[config.mk]
export PLATFORM = asap7
export DESIGN_NAME = fpm_post_normalizer
export DESIGN_NICKNAME = d
export VERILOG_FILES = /design/src/rtl/fpm_pkg.sv /design/src/rtl/fpm_post_normalizer.sv
export SDC_FILE = /design/constraint.sdc
export NUM_CORES = 1
export LEC_CHECK = 0
export CAP_MARGIN = 5
export CORE_MARGIN = 1
export CORE_UTILIZATION = 40
export CORNER = BC
export CTS_BUF_LIST = BUFx16f_ASAP7_75t_R
export CTS_CLUSTER_DIAMETER = 40
export DETAILED_ROUTE_END_ITERATION = 16
export DONT_BUFFER_PORTS = 1
export GPL_TIMING_DRIVEN = 0
export SYNTH_ARGS = -nofsm -noshare
export SYNTH_HDL_FRONTEND = slang
export SYNTH_SLANG_ARGS = --single-unit
[constraint.sdc]
# times in ps, capacitances in fF
create_clock -name clk -period 420 [get_ports clk]
set_input_delay 42 -clock clk [delete_from_list [all_inputs] [get_ports clk]]
set_output_delay 42 -clock clk [all_outputs]
set_load 0.5 [all_outputs]
[src/rtl/fpm_pkg.sv]
// Shared constants, state encoding and packed-word layout for the half-format multiplier datapath.
package fpm_pkg;

    localparam int unsigned EXP_W  = 6;
    localparam int unsigned MAN_W  = 10;
    localparam int unsigned CNT_W  = 4;
    localparam int unsigned WORD_W = EXP_W + MAN_W;

    localparam logic [EXP_W-1:0] BIAS    = 6'd31;
    localparam logic [EXP_W-1:0] EXP_MIN = {1'b1, {(EXP_W-1){1'b0}}};

    // Packed word is {exp, man} with the mantissa in the low bits.
    localparam int unsigned MAN_LSB = 0;
    localparam int unsigned EXP_LSB = MAN_W;

    typedef enum logic [1:0] {
        IDLE  = 2'd0,
        SHIFT = 2'd1,
        DONE  = 2'd2
    } fpm_state_e;

endpackage

[src/rtl/fpm_post_normalizer.sv]
// Iterative one-bit-per-cycle post-normalizer for the multiplier product, valid/ready on both sides.
// Optional FLUSH_UNDERFLOW_EN: flush to zero instead of wrapping the exponent below -32.
module fpm_post_normalizer
    import fpm_pkg::*;
(
    input  logic               clk,
    input  logic               rst,
    input  logic               in_valid,
    output logic               in_ready,
    input  logic [EXP_W-1:0]   in_exp,
    input  logic [MAN_W-1:0]   in_man,
    output logic               out_valid,
    input  logic               out_ready,
    output logic [WORD_W-1:0]  out_data,
    output logic [CNT_W-1:0]   out_shift,
    output logic               out_uflow
);

    fpm_state_e          state_q, state_d;
    logic [EXP_W-1:0]    exp_q, exp_d;
    logic [MAN_W-1:0]    man_q, man_d, man_sh;
    logic [CNT_W-1:0]    cnt_q, cnt_d;
    logic                uflow_q, uflow_d;
    logic                in_ready_d;
    logic                out_valid_d;
    logic [WORD_W-1:0]   out_data_d;
    logic [CNT_W-1:0]    out_shift_d;
    logic                out_uflow_d;

    always_ff @(posedge clk) begin
        if (rst) begin
            state_q   <= IDLE;
            exp_q     <= '0;
            man_q     <= '0;
            cnt_q     <= '0;
            uflow_q   <= 1'b0;
            in_ready  <= 1'b1;
            out_valid <= 1'b0;
            out_data  <= '0;
            out_shift <= '0;
            out_uflow <= 1'b0;
        end else begin
            state_q   <= state_d;
            exp_q     <= exp_d;
            man_q     <= man_d;
            cnt_q     <= cnt_d;
            uflow_q   <= uflow_d;
            in_ready  <= in_ready_d;
            out_valid <= out_valid_d;
            out_data  <= out_data_d;
            out_shift <= out_shift_d;
            out_uflow <= out_uflow_d;
        end
    end

    always_comb begin
        state_d     = state_q;
        exp_d       = exp_q;
        man_d       = man_q;
        cnt_d       = cnt_q;
        uflow_d     = uflow_q;
        out_valid_d = out_valid;
        out_data_d  = out_data;
        out_shift_d = out_shift;
        out_uflow_d = out_uflow;
        man_sh      = man_q << 1;

        unique case (state_q)
            IDLE: begin
                if (in_valid) begin
                    exp_d   = in_exp;
                    man_d   = in_man;
                    cnt_d   = '0;
                    uflow_d = 1'b0;
                    if (in_man == '0) begin
                        // Zero product packs as an all-zero word.
                        exp_d   = '0;
                        state_d = DONE;
                    end else if (in_man[MAN_W-1]) begin
                        state_d = DONE;
                    end else begin
                        state_d = SHIFT;
`ifdef FLUSH_UNDERFLOW_EN
                        if (in_exp == EXP_MIN) begin
                            exp_d   = '0;
                            man_d   = '0;
                            uflow_d = 1'b1;
                            state_d = DONE;
                        end
`endif
                    end
                end
            end
            SHIFT: begin
                man_d = man_sh;
                exp_d = exp_q - EXP_W'(1);
                cnt_d = cnt_q + CNT_W'(1);
                if (man_sh[MAN_W-1]) begin
                    state_d = DONE;
                end
`ifdef FLUSH_UNDERFLOW_EN
                if (exp_q == EXP_MIN) begin
                    exp_d   = '0;
                    man_d   = '0;
                    cnt_d   = cnt_q;
                    uflow_d = 1'b1;
                    state_d = DONE;
                end
`endif
            end
            DONE: begin
                // First DONE cycle loads the output registers; they then hold until accepted.
                if (!out_valid) begin
                    out_valid_d                        = 1'b1;
                    out_data_d[EXP_LSB +: EXP_W]       = exp_q;
                    out_data_d[MAN_LSB +: MAN_W]       = man_q;
                    out_shift_d                        = cnt_q;
                    out_uflow_d                        = uflow_q;
                end else if (out_ready) begin
                    out_valid_d = 1'b0;
                    state_d     = IDLE;
                end
            end
            default: begin
                state_d = IDLE;
            end
        endcase

        in_ready_d = (state_d == IDLE);
    end

endmodule

==> results of run 1 <==
## cell families after synthesis
logic type      Yosys count  synth area share, %
other cells               1                0.145
compound gates           67                 28.0
buf+inv                  60                 11.5
simple gates             55                 17.7
flops                    44                 42.7
## cell usage after synthesis, types with 2 or more instances
library cell   n
NAND3x1        2
BUFx3          3
OA211x2       22
AO21x1         6
OA31x2         2
OR3x1          3
OAI21x1        2
OR4x1          3
AND4x1         2
NAND2x1       24
AOI221x1       2
BUFx2         10
OA21x2         6
INVx1         42
AND3x1        10
BUFx6f         4
AOI21x1       14
AO221x1        8
DFFHQNx1      44
AND2x2         4
## layout make-up
class / instances / area [um2]
multi-input combinational: 122 / 13.7
tap: 62 / 1.81
clock buffer: 5 / 1.60
inverter: 43 / 1.90
clock inverter: 2 / 0.146
tie: 1 / 0.0437
buffer: 17 / 1.57
sequential: 44 / 12.8
fill: 376 / 38.7
## registers in the layout, summed over array words and instances (netlist names)
name / flops
out_shift: 4
cnt_q: 4
out_data: 16
exp_q: 6
state_q: 2
out_valid: 1
in_ready: 1
man_q: 10
## layout by cell type, fill, tap and decap left out, types with 3 or more instances in the layout
| cell type | netlist | layout |
|---|---|---|
| OA211x2 | 22 | 22 |
| DFFHQNx1 | 44 | 44 |
| INVx1 | 42 | 42 |
| BUFx2 | 10 | 10 |
| BUFx6f | 4 | 4 |
| AO21x1 | 6 | 6 |
| NAND2x1 | 24 | 24 |
| AND3x1 | 10 | 10 |
| BUFx3 | 3 | 3 |
| AO221x1 | 8 | 8 |
| OA21x2 | 6 | 6 |
| AOI21x1 | 14 | 14 |
| BUFx16f | 0 | 5 |
| OR4x1 | 3 | 3 |
| OR3x1 | 3 | 3 |
| AND2x2 | 4 | 4 |
## through the flow
stage          instance area (um2)  std cells  total power (W)
2_1_floorplan                 30.1        227         0.000265
3_3_place_gp                  31.9        289         0.000273
3_5_place_dp                  31.9        289         0.000274
4_1_cts                       33.6        296         0.000446
5_1_grt                       33.6        296         0.000456
6_report                      33.6        296         0.000444
## worst reg2reg max path: stages, from the launching register on
cell and delay, ps:
DFFHQNx1 53, INVx2 23, AO21x1 28, BUFx2 30, AOI221x1 18, OA21x2 18
## power by group
| part | internal [W] | leakage (nW) | switching, W |
|---|---|---|---|
| clock network | 0.000111 | 1.73 | 0.0000634 |
| registers | 0.000185 | 7.13 | 0.0000121 |
| logic | 0.0000340 | 11.7 | 0.0000392 |
## per-layer routing
metal | up-vias | part of all wire (%)
M5 | 0 | 7.8
M2 | 1015 | 41
M6 | 0 | 0
M7 | - | 0
M1 | 781 | -
M3 | 91 | 42
M4 | 34 | 8.7
## path summary, 6_finish.rpt
path	start	to	slack [ps]
worst min-delay path	in_exp[1]	exp_q[1]	13
worst min register to register	man_q[6]	man_q[6]	40
worst max-delay path	state_q[1]	man_q[2]	242
worst max register to register	state_q[1]	man_q[2]	242
==> reports/metrics.csv, run 1 <==
stage,metric,value,unit
status,status,completed,
final_layout,layout cell share with drive strength beyond 1,27.8,%
timing,Setup TNS,0,ps
logic_synthesis,ys async rst share,0,%
drt,DRC errors left,0,
setup_path,worst path cell trace,INVx2 -> AO21x1 -> BUFx2 -> AOI221x1 -> OA21x2,
clock_tree,post-CTS resize count,0,
setup_path,number of buffers and inverters on the critical path,2,
pwr,VDD IR-drop max,3.26,mV
logic_synthesis,sequential element share of the synthesized area,42.7,%
floorplanning,die area,114,um2
pwr,Leakage,20.5,nW
final_layout,nets,254,
floorplanning,Starting Density,41.6,%
drt,DR vias,1921,
clock_tree,# Post-CTS Setup Buffers,0,
grt,M2 Use GR,14.3,%
logic_synthesis,Mean Syn Cell Area,0.132,um2
timing,worst hold margin,13.1,ps
drt,Vias per Instance,6.49,
logic_synthesis,Cell variety after synth,34,
clock_tree,root buffer cell,BUFx16f,
timing,final number of setup-violating endpoints,0,
logic_synthesis,post-synthesis cell count,227,
timing,skew final,2.38,ps
floorplanning,# IOs,43,
place,Placer Congestion,0.494,
timing,final hold violations,0,
clock_tree,total CTS buffers,5,
timing,Slew Limit Fails,0,
logic_synthesis,warnings from Yosys,1,
grt,vias in the first global route,1811,
drt,final wirelength,565,um
setup_path,CP max-delay cell,DFFHQNx1,
setup_path,Worst Path Arrival,201,ps
logic_synthesis,commonest register cell after synthesis,DFFHQNx1,
clock_tree,CTS H-Tree Depth,2,
place,PortBufs,0,
timing,fin worst setup slack,242,ps
clock_tree,clock latency at the later pin of the worst-skew pair,32,ps
hold_path,worst hold path stage count,2,
setup_path,Setup CP Type,flop to flop,
grt,busiest grt layer,M2,
timing,part of the cycle the worst path needs,42.5,%
logic_synthesis,Mapped Nets,247,
drt,post-route ant nets,0,
clock_tree,"Clk pin slew, worst setup/hold paths",9,ps
timing,crit path time final,178,ps
floorplanning,Die Height,10.7,um
setup_path,crit path launch type,flop,
clock_tree,clk sinks,44,
logic_synthesis,share of the synthesized area in the top cell type,42.7,%
setup_path,CP endpoint kind,flop,
setup_path,largest stage delay on the critical path,53,ps
setup_path,FF-to-FF path depth,5,
floorplanning,core area,72.3,um2
drt,First-pass DRT Iterations,3,
floorplanning,Site Rows,31,
place,Setup WS pre-CTS,241,ps
final_layout,antenna cells,0,
setup_path,required time of the critical path,443,ps
final_layout,Area Growth Syn to Fin,11.8,%
drt,Iter 0 DRT Violations,64,
grt,M4 Track Usage GR,2.60,%
timing,Slew HR,85.6,%
drt,Avg WL per Cell,1.91,um
timing,fmax,5610,MHz
logic_synthesis,post-synth top area cell,DFFHQNx1,
pwr,Pwr Density,13200,mW/mm2
grt,GRT overflow,0,
grt,global router's overall resource usage,6.37,%
hold_path,Worst Hold Class,input port to flop,
setup_path,WP depth,5,
grt,M3 Track Usage GR,11.5,%
drt,DRT M2 WL,231,um
grt,largest net degree at the start of global routing,14,
timing,RSZ-0062 raised after global routing,false,
clock_tree,CTS max path bufs,2,
timing,Worst Max-Slew Pin Slew,46.0,ps
logic_synthesis,synthesized area,30.1,um2
job,Max-Cap Viols,0,
drt,M4 wire length,49,um
clock_tree,Hold Buf Count CTS,0,
setup_path,CP max FO,10,
drt,routed wl M3,240,um
grt,first-pass GRT wire length,901,um
floorplanning,die extent in x,10.7,um
logic_synthesis,largest cells by area after synthesis,"DFFHQNx1, OA211x2, NAND2x1",
setup_path,kind of cell adding the most delay to the critical path,compound AO/OA/AOI/OAI gates,
place,hpwl dp,422,um
final_layout,Util after Layout,46.5,%
logic_synthesis,"flops & latches, synth",44,
clock_tree,CTS tree,built,
(Power assumes the default switching activity.)
==> run 2, diff against run 1 <==
Settings changed: ABC_AREA set to 1.
Clock period 420 ps to 175 ps, I/O delays scaled along.
==> reports/metrics.csv, run 2 <==
stage,metric,value,unit,change
floorplanning,die extent in x,10.9,um,+2.1%
floorplanning,Site Rows,32,,+3.2%
timing,crit path time final,167,ps,-11.6 ps
final_layout,post-route cell area,36.5,um2,+8.6%
setup_path,flop2flop setup slack,8,ps,-233 ps
floorplanning,core area,76.5,um2,+5.8%
logic_synthesis,xor and xnor area share after synthesis,0.507,%,+0.51 points
logic_synthesis,sequential element share of the synthesized area,40.6,%,-2.1 points
drt,Avg WL per Cell,1.77,um,-7.5%
timing,final number of setup-violating endpoints,0,,unchanged
grt,first-pass GRT wire length,976,um,+8.3%
setup_path,kind of cell adding the most delay to the critical path,flip-flops,,
logic_synthesis,"flops & latches, synth",44,,unchanged
pwr,Leakage,21.7,nW,+5.9%
timing,fmax,6000,MHz,+6.9%
setup_path,Setup CP Type,flop to flop,,
setup_path,R2R Path End,man_q[5],,
drt,post-route ant nets,0,,unchanged
floorplanning,die area,119,um2,+4.2%
timing,skew final,2.20,ps,-0.173 ps
logic_synthesis,post-synthesis compound-gate area fraction,28.4,%,+0.42 points
grt,GRT overflow,0,,unchanged
logic_synthesis,largest family of logic cells by synthesized area,compound AO/OA/AOI/OAI gates,,
setup_path,FF-to-FF path depth,6,,+1
place,Placer Congestion,0.534,,+8.1%
timing,Slew Limit Fails,0,,unchanged
final_layout,Util after Layout,47.7,%,+1.2 points
logic_synthesis,commonest register cell after synthesis,DFFHQNx1,,
grt,largest net degree at the start of global routing,14,,unchanged
setup_path,CP max FO,10,,unchanged
final_layout,layout cell share with drive strength beyond 1,32.6,%,+4.8 points
setup_path,CP max-delay cell,DFFHQNx1,,
setup_path,RR Startpoint,state_q[1],,
hold_path,Worst Hold Class,input port to flop,,
final_layout,Area Growth Syn to Fin,15.4,%,
place,placed cell area,33.5,um2,+5.1%
grt,global router's overall resource usage,6.43,%,+0.055 points
drt,Vias per Instance,6.22,,-4.2%
setup_path,crit path launch type,flop,,
final_layout,"commonest non-fill, non-tap cells in the layout","INVx1, DFFHQNx1, NAND2x1",,
status,status,completed,,
clock_tree,clock latency at the later pin of the worst-skew pair,32,ps,about the same
drt,DRC errors left,0,,unchanged
place,hpwl dp,442,um,+4.8%
final_layout,"commonest non-fill, non-tap cell in the layout",INVx1,,
drt,First-pass DRT Iterations,3,,unchanged
logic_synthesis,warnings from Yosys,1,,unchanged
final_layout,antenna cells,0,,unchanged
final_layout,max FFs per register,16,,unchanged
floorplanning,# IOs,43,,unchanged
timing,RSZ-0062 raised after global routing,false,,
setup_path,worst path cell trace,INVx4 -> NOR2x2 -> BUFx4f -> AOI221x1 -> OA21x2 -> BUFx2,,
logic_synthesis,Mapped Nets,265,,+7.3%
timing,Worst Max-Slew Pin Slew,45.8,ps,-0.139 ps
logic_synthesis,simple-gate share of the synthesized area,18.1,%,+0.47 points
logic_synthesis,synthesized area,31.6,um2,+5.2%
place,Setup WS pre-CTS,13.7,ps,-227 ps
place,PortBufs,0,,unchanged
drt,Iter 0 DRT Violations,67,,+4.7%
logic_synthesis,ys async rst share,0,%,unchanged
setup_path,largest stage delay on the critical path,53,ps,about the same
pwr,VDD IR-drop max,8.25,mV,+150%
setup_path,required time of the critical path,198,ps,-245 ps
drt,final wirelength,590,um,+4.4%
timing,final hold violations,0,,unchanged
logic_synthesis,largest cells by area after synthesis,"DFFHQNx1, OA211x2, NAND2x1",,
logic_synthesis,Mean Syn Cell Area,0.129,um2,-2.5%
timing,Slew HR,85.7,%,about the same
final_layout,Regs by FF count,"out_data: 16 flops, man_q: 10 flops, exp_q: 6 flops",,
logic_synthesis,share of the synthesized area in the top cell type,40.6,%,-2.1 points
setup_path,crit path capture,man_q[5],,
logic_synthesis,post-synthesis cell count,245,,+7.9%
clock_tree,"Clk pin slew, worst setup/hold paths",9,ps,about the same
clock_tree,CTS H-Tree Depth,2,,unchanged
timing,part of the cycle the worst path needs,95.3,%,+53 points
floorplanning,Starting Density,41.3,%,-0.24 points
setup_path,WP depth,6,,+1
drt,DR vias,2077,,+8.1%
setup_path,number of buffers and inverters on the critical path,3,,+1
logic_synthesis,post-synth top area cell,DFFHQNx1,,
pwr,Pwr Density,30600,mW/mm2,+130%
clock_tree,CTS tree,built,,
floorplanning,Die Height,10.9,um,+2.1%
setup_path,CP endpoint kind,flop,,
grt,vias in the first global route,2026,,+12%
logic_synthesis,most instantiated library cell after synthesis,INVx1,,
logic_synthesis,Cell variety after synth,31,,-8.8%
logic_synthesis,Adder-Cell Fraction of Synth Area,0,%,unchanged
clock_tree,root buffer cell,BUFx16f,,
setup_path,Worst Path Arrival,190,ps,-11 ps
timing,Setup TNS,0,ps,unchanged
clock_tree,total CTS buffers,5,,unchanged
final_layout,Top reg by flops,out_data,,
final_layout,nets,289,,+14%
clock_tree,CTS max path bufs,2,,unchanged
timing,fin worst setup slack,8.21,ps,-233 ps
job,Max-Cap Viols,0,,unchanged
clock_tree,clk sinks,44,,unchanged
logic_synthesis,Post-synth top cells,"INVx1, DFFHQNx1, NAND2x1",,
setup_path,crit path launch,state_q[1],,
## run 2: cells by family after synthesis
kind of cell / count (synthesis)
AOI/OAI and AO/OA: 75
buffers and inverters: 66
and+or+nand+nor: 58
xor gates and xnor gates: 1
other: 1
DFF: 44
## run 2: per-layer routing
layer	global-route usage [%]	wire length, um	vias up
M1	-	-	844
M2	14.3	238	1096
M3	12.1	268	105
M4	2.24	48	32
M5	2.81	35	0
M6	0	0	0
M7	0	0	-
## run 2: cell type report
type                            instances  area, um2
Fill cell                             440       40.0
Timing Repair Buffer                   17       1.24
Clock inverter                          3      0.175
Tap cell                               64       1.87
Clock buffer                            5       1.60
Sequential cell                        44       12.8
Multi-Input combinational cell        134       14.9
Tie cell                                1     0.0437
Inverter                               52       2.38
Buffer                                 14       1.50
## run 2: stage by stage
stage	hold slack (ps)	std cells	total power, W
2_1_floorplan	22.3	245	0.000676
3_5_place_dp	23.3	309	0.000699
3_3_place_gp	23.3	309	0.000699
6_report	1.65	334	0.00112
4_1_cts	0.912	333	0.00113
5_1_grt	0.218	334	0.00115
## run 2: report_power, final
group	total [W]	internal, W	switching [W]
Sequential	0.000480	0.000443	0.0000370
Combinational	0.000220	0.000107	0.000112
Clock	0.000418	0.000265	0.000153
Total	0.00112	0.000815	0.000302
## run 2: worst min-delay path by stage
stage | from | to | slack, ps | cells after the start
6_report | in_exp[4] | exp_q[4] | 2 | 3
5_1_grt | in_man[2] | man_q[2] | 0.2 | 2
3_5_place_dp | in_man[4] | man_q[4] | 23 | 1
2_1_floorplan | rst | exp_q[1] | 22 | 2
4_1_cts | in_man[8] | man_q[8] | 0.9 | 2
3_3_place_gp | in_man[5] | man_q[5] | 23 | 1
## run 2: worst reg2reg max path: cells and delay by family, from the launching register on
kind | cells | stage delay (ps)
AOI/OAI and AO/OA | 2 | 34
and+or+nand+nor | 1 | 17
DFF | 1 | 53
buffers and inverters | 3 | 54
## run 2: what timing repair did
action / 4_1_cts / 5_1_grt
hold buffers: 16 / 1
hold endpoints to repair: 14 / 1
setup buffers: 0 / 0
endpoints found under the setup margin: 0 / 0
gates resized for setup: 0 / 0
==> run 3, diff against run 2 <==
Settings changed: PLACE_DENSITY set to 0.55.
==> reports/metrics.csv, run 3 (same netlist as run 2, synthesis figures left out) <==
stage,metric,value,unit,change
hold_path,Worst Hold Class,input port to flop,,
grt,largest net degree at the start of global routing,13,,-1
final_layout,Area Growth Syn to Fin,15.1,%,
setup_path,worst path cell trace,AND3x1 -> BUFx3 -> INVx2 -> OAI22x1 -> AND2x2,,
final_layout,antenna cells,0,,unchanged
clock_tree,CTS max path bufs,2,,unchanged
setup_path,Worst Path Arrival,181,ps,-8 ps
final_layout,Fillers,429,,-2.5%
drt,routed wl M3,269,um,+0.37%
floorplanning,core area,76.5,um2,unchanged
floorplanning,die area,119,um2,unchanged
setup_path,crit path launch,state_q[1],,
clock_tree,root buffer cell,BUFx16f,,
drt,DRC errors left,0,,unchanged
place,hpwl dp,443,um,+0.27%
drt,First-pass DRT Iterations,3,,unchanged
pwr,Pwr Density,30600,mW/mm2,-0.18%
final_layout,max FFs per register,16,,unchanged
timing,worst hold margin,1.26,ps,-0.390 ps
timing,Slew Limit Fails,0,,unchanged
clock_tree,CTS H-Tree Depth,2,,unchanged
pwr,VDD IR-drop max,6.82,mV,-17%
setup_path,flop2flop setup slack,16,ps,+7 ps
place,Placed Cells,309,,unchanged
timing,Worst Max-Slew Pin Slew,46.7,ps,+0.835 ps
status,status,completed,,
timing,RSZ-0062 raised after global routing,false,,
clock_tree,"Clk pin slew, worst setup/hold paths",9,ps,about the same
drt,Iter 0 DRT Violations,52,,-22%
timing,Slew HR,85.4,%,-0.26 points
drt,final wirelength,609,um,+3.2%
setup_path,required time of the critical path,197,ps,about the same
timing,skew final,2.15,ps,-0.0527 ps
drt,M4 wire length,42,um,-13%
floorplanning,Site Rows,32,,unchanged
final_layout,Top reg by flops,out_data,,
drt,Avg WL per Cell,1.83,um,+3.5%
clock_tree,total CTS buffers,5,,unchanged
setup_path,Setup CP Type,flop to flop,,
grt,global router's overall resource usage,6.50,%,+0.073 points
timing,part of the cycle the worst path needs,91.1,%,-4.2 points
grt,vias in the first global route,2038,,+0.59%
floorplanning,Starting Density,41.3,%,unchanged
setup_path,CP max-delay cell,DFFHQNx1,,
final_layout,nets,288,,-0.35%
setup_path,FF-to-FF path depth,5,,-1
floorplanning,# IOs,43,,unchanged
final_layout,"commonest non-fill, non-tap cells in the layout","INVx1, DFFHQNx1, NAND2x1",,
drt,DRT M2 WL,263,um,+11%
setup_path,CP max FO,8,,-2
final_layout,Regs by FF count,"out_data: 16 flops, man_q: 10 flops, exp_q: 6 flops",,
setup_path,CP endpoint kind,flop,,
setup_path,RR Startpoint,state_q[1],,
setup_path,R2R Path End,state_q[0],,
final_layout,layout cell share with drive strength beyond 1,31.6,%,-0.99 points
timing,fin worst setup slack,15.6,ps,+7.35 ps
floorplanning,die extent in x,10.9,um,unchanged
place,Setup WS pre-CTS,13.1,ps,-0.554 ps
timing,final hold violations,0,,unchanged
drt,Vias per Instance,6.28,,+0.93%
clock_tree,clk sinks,44,,unchanged
job,Max-Cap Viols,0,,unchanged
floorplanning,Die Height,10.9,um,unchanged
clock_tree,clock latency at the later pin of the worst-skew pair,32,ps,about the same
timing,crit path time final,159,ps,-7.35 ps
final_layout,Post-Layout Cell Count,333,,-0.30%
grt,GRT overflow,0,,unchanged
place,Placer Congestion,0.514,,-3.7%
setup_path,crit path capture,state_q[0],,
drt,post-route ant nets,0,,unchanged
clock_tree,CTS tree,built,,
pwr,Leakage,21.6,nW,-0.40%
setup_path,largest stage delay on the critical path,54,ps,+2 ps
final_layout,"commonest non-fill, non-tap cell in the layout",INVx1,,
timing,Setup TNS,0,ps,unchanged
grt,first-pass GRT wire length,976,um,unchanged
drt,DR vias,2090,,+0.63%
place,PortBufs,0,,unchanged
setup_path,crit path launch type,flop,,
timing,fmax,6270,MHz,+4.6%
timing,final number of setup-violating endpoints,0,,unchanged
[run 3: cell types whose count changed in the layout (fill, tap and decap cells not counted), sizes merged]
cell  change
BUF       -1
[run 3: how the worst min path moves through the flow]
stage	depth (start not counted)	end	from	slack, ps
3_5_place_dp	1	man_q[5]	in_man[5]	23
3_3_place_gp	2	exp_q[3]	rst	23
4_1_cts	2	man_q[5]	in_man[5]	0.4
2_1_floorplan	2	exp_q[1]	rst	22
5_1_grt	4	exp_q[5]	in_exp[5]	0.8
6_report	4	exp_q[5]	in_exp[5]	1
[run 3: worst max-delay path, delay by kind of cell, from the launching register on]
| family | cells | cell delay, ps |
|---|---|---|
| flip-flops | 1 | 54 |
| AO/OA/AOI/OAI | 1 | 16 |
| buffers and inverters | 2 | 35 |
| AND/OR/NAND/NOR | 2 | 40 |
[run 3: through the flow]
| step | cell area (um2) | util, % | power [W] |
|---|---|---|---|
| finish | 36.4 | 47.6 | 0.00111 |
| global placement | 33.5 | 43.8 | 0.000700 |
| CTS | 36.3 | 47.4 | 0.00112 |
| detailed placement | 33.5 | 43.8 | 0.000700 |
| global route | 36.4 | 47.6 | 0.00114 |
| floorplan | 31.6 | - | 0.000676 |
[run 3: cell type report]
type	instances	area [um2]	area share, %
tie	1	0.0437	0.120
clock inverter	3	0.146	0.400
clock buffer	5	1.60	4.41
buffer	14	1.50	4.12
inverter	52	2.38	6.53
multi-input combinational	134	14.9	40.8
timing repair buffer	16	1.17	3.20
sequential	44	12.8	35.2
tap	64	1.87	5.13
[run 3: report_power, final]
group	leakage, nW	switching [W]	internal [W]
registers	7.13	0.0000373	0.000443
clock network	1.70	0.000150	0.000264
logic	12.8	0.000113	0.000106
total	21.6	0.000300	0.000812
[run 3: metal layers]
layer	GRT usage [%]	part of all wire, %	vias up
M4	2.31	6.9	32
M5	2.81	5.4	0
M7	0	0	-
M2	15.0	43	1118
M3	11.8	44	98
M1	-	-	842
M6	0	0	0
[run 3: what timing repair did]
action,CTS,global route
gates resized for setup,0,0
endpoints found under the hold margin,14,2
setup buffers,0,0
hold buffers,14,2
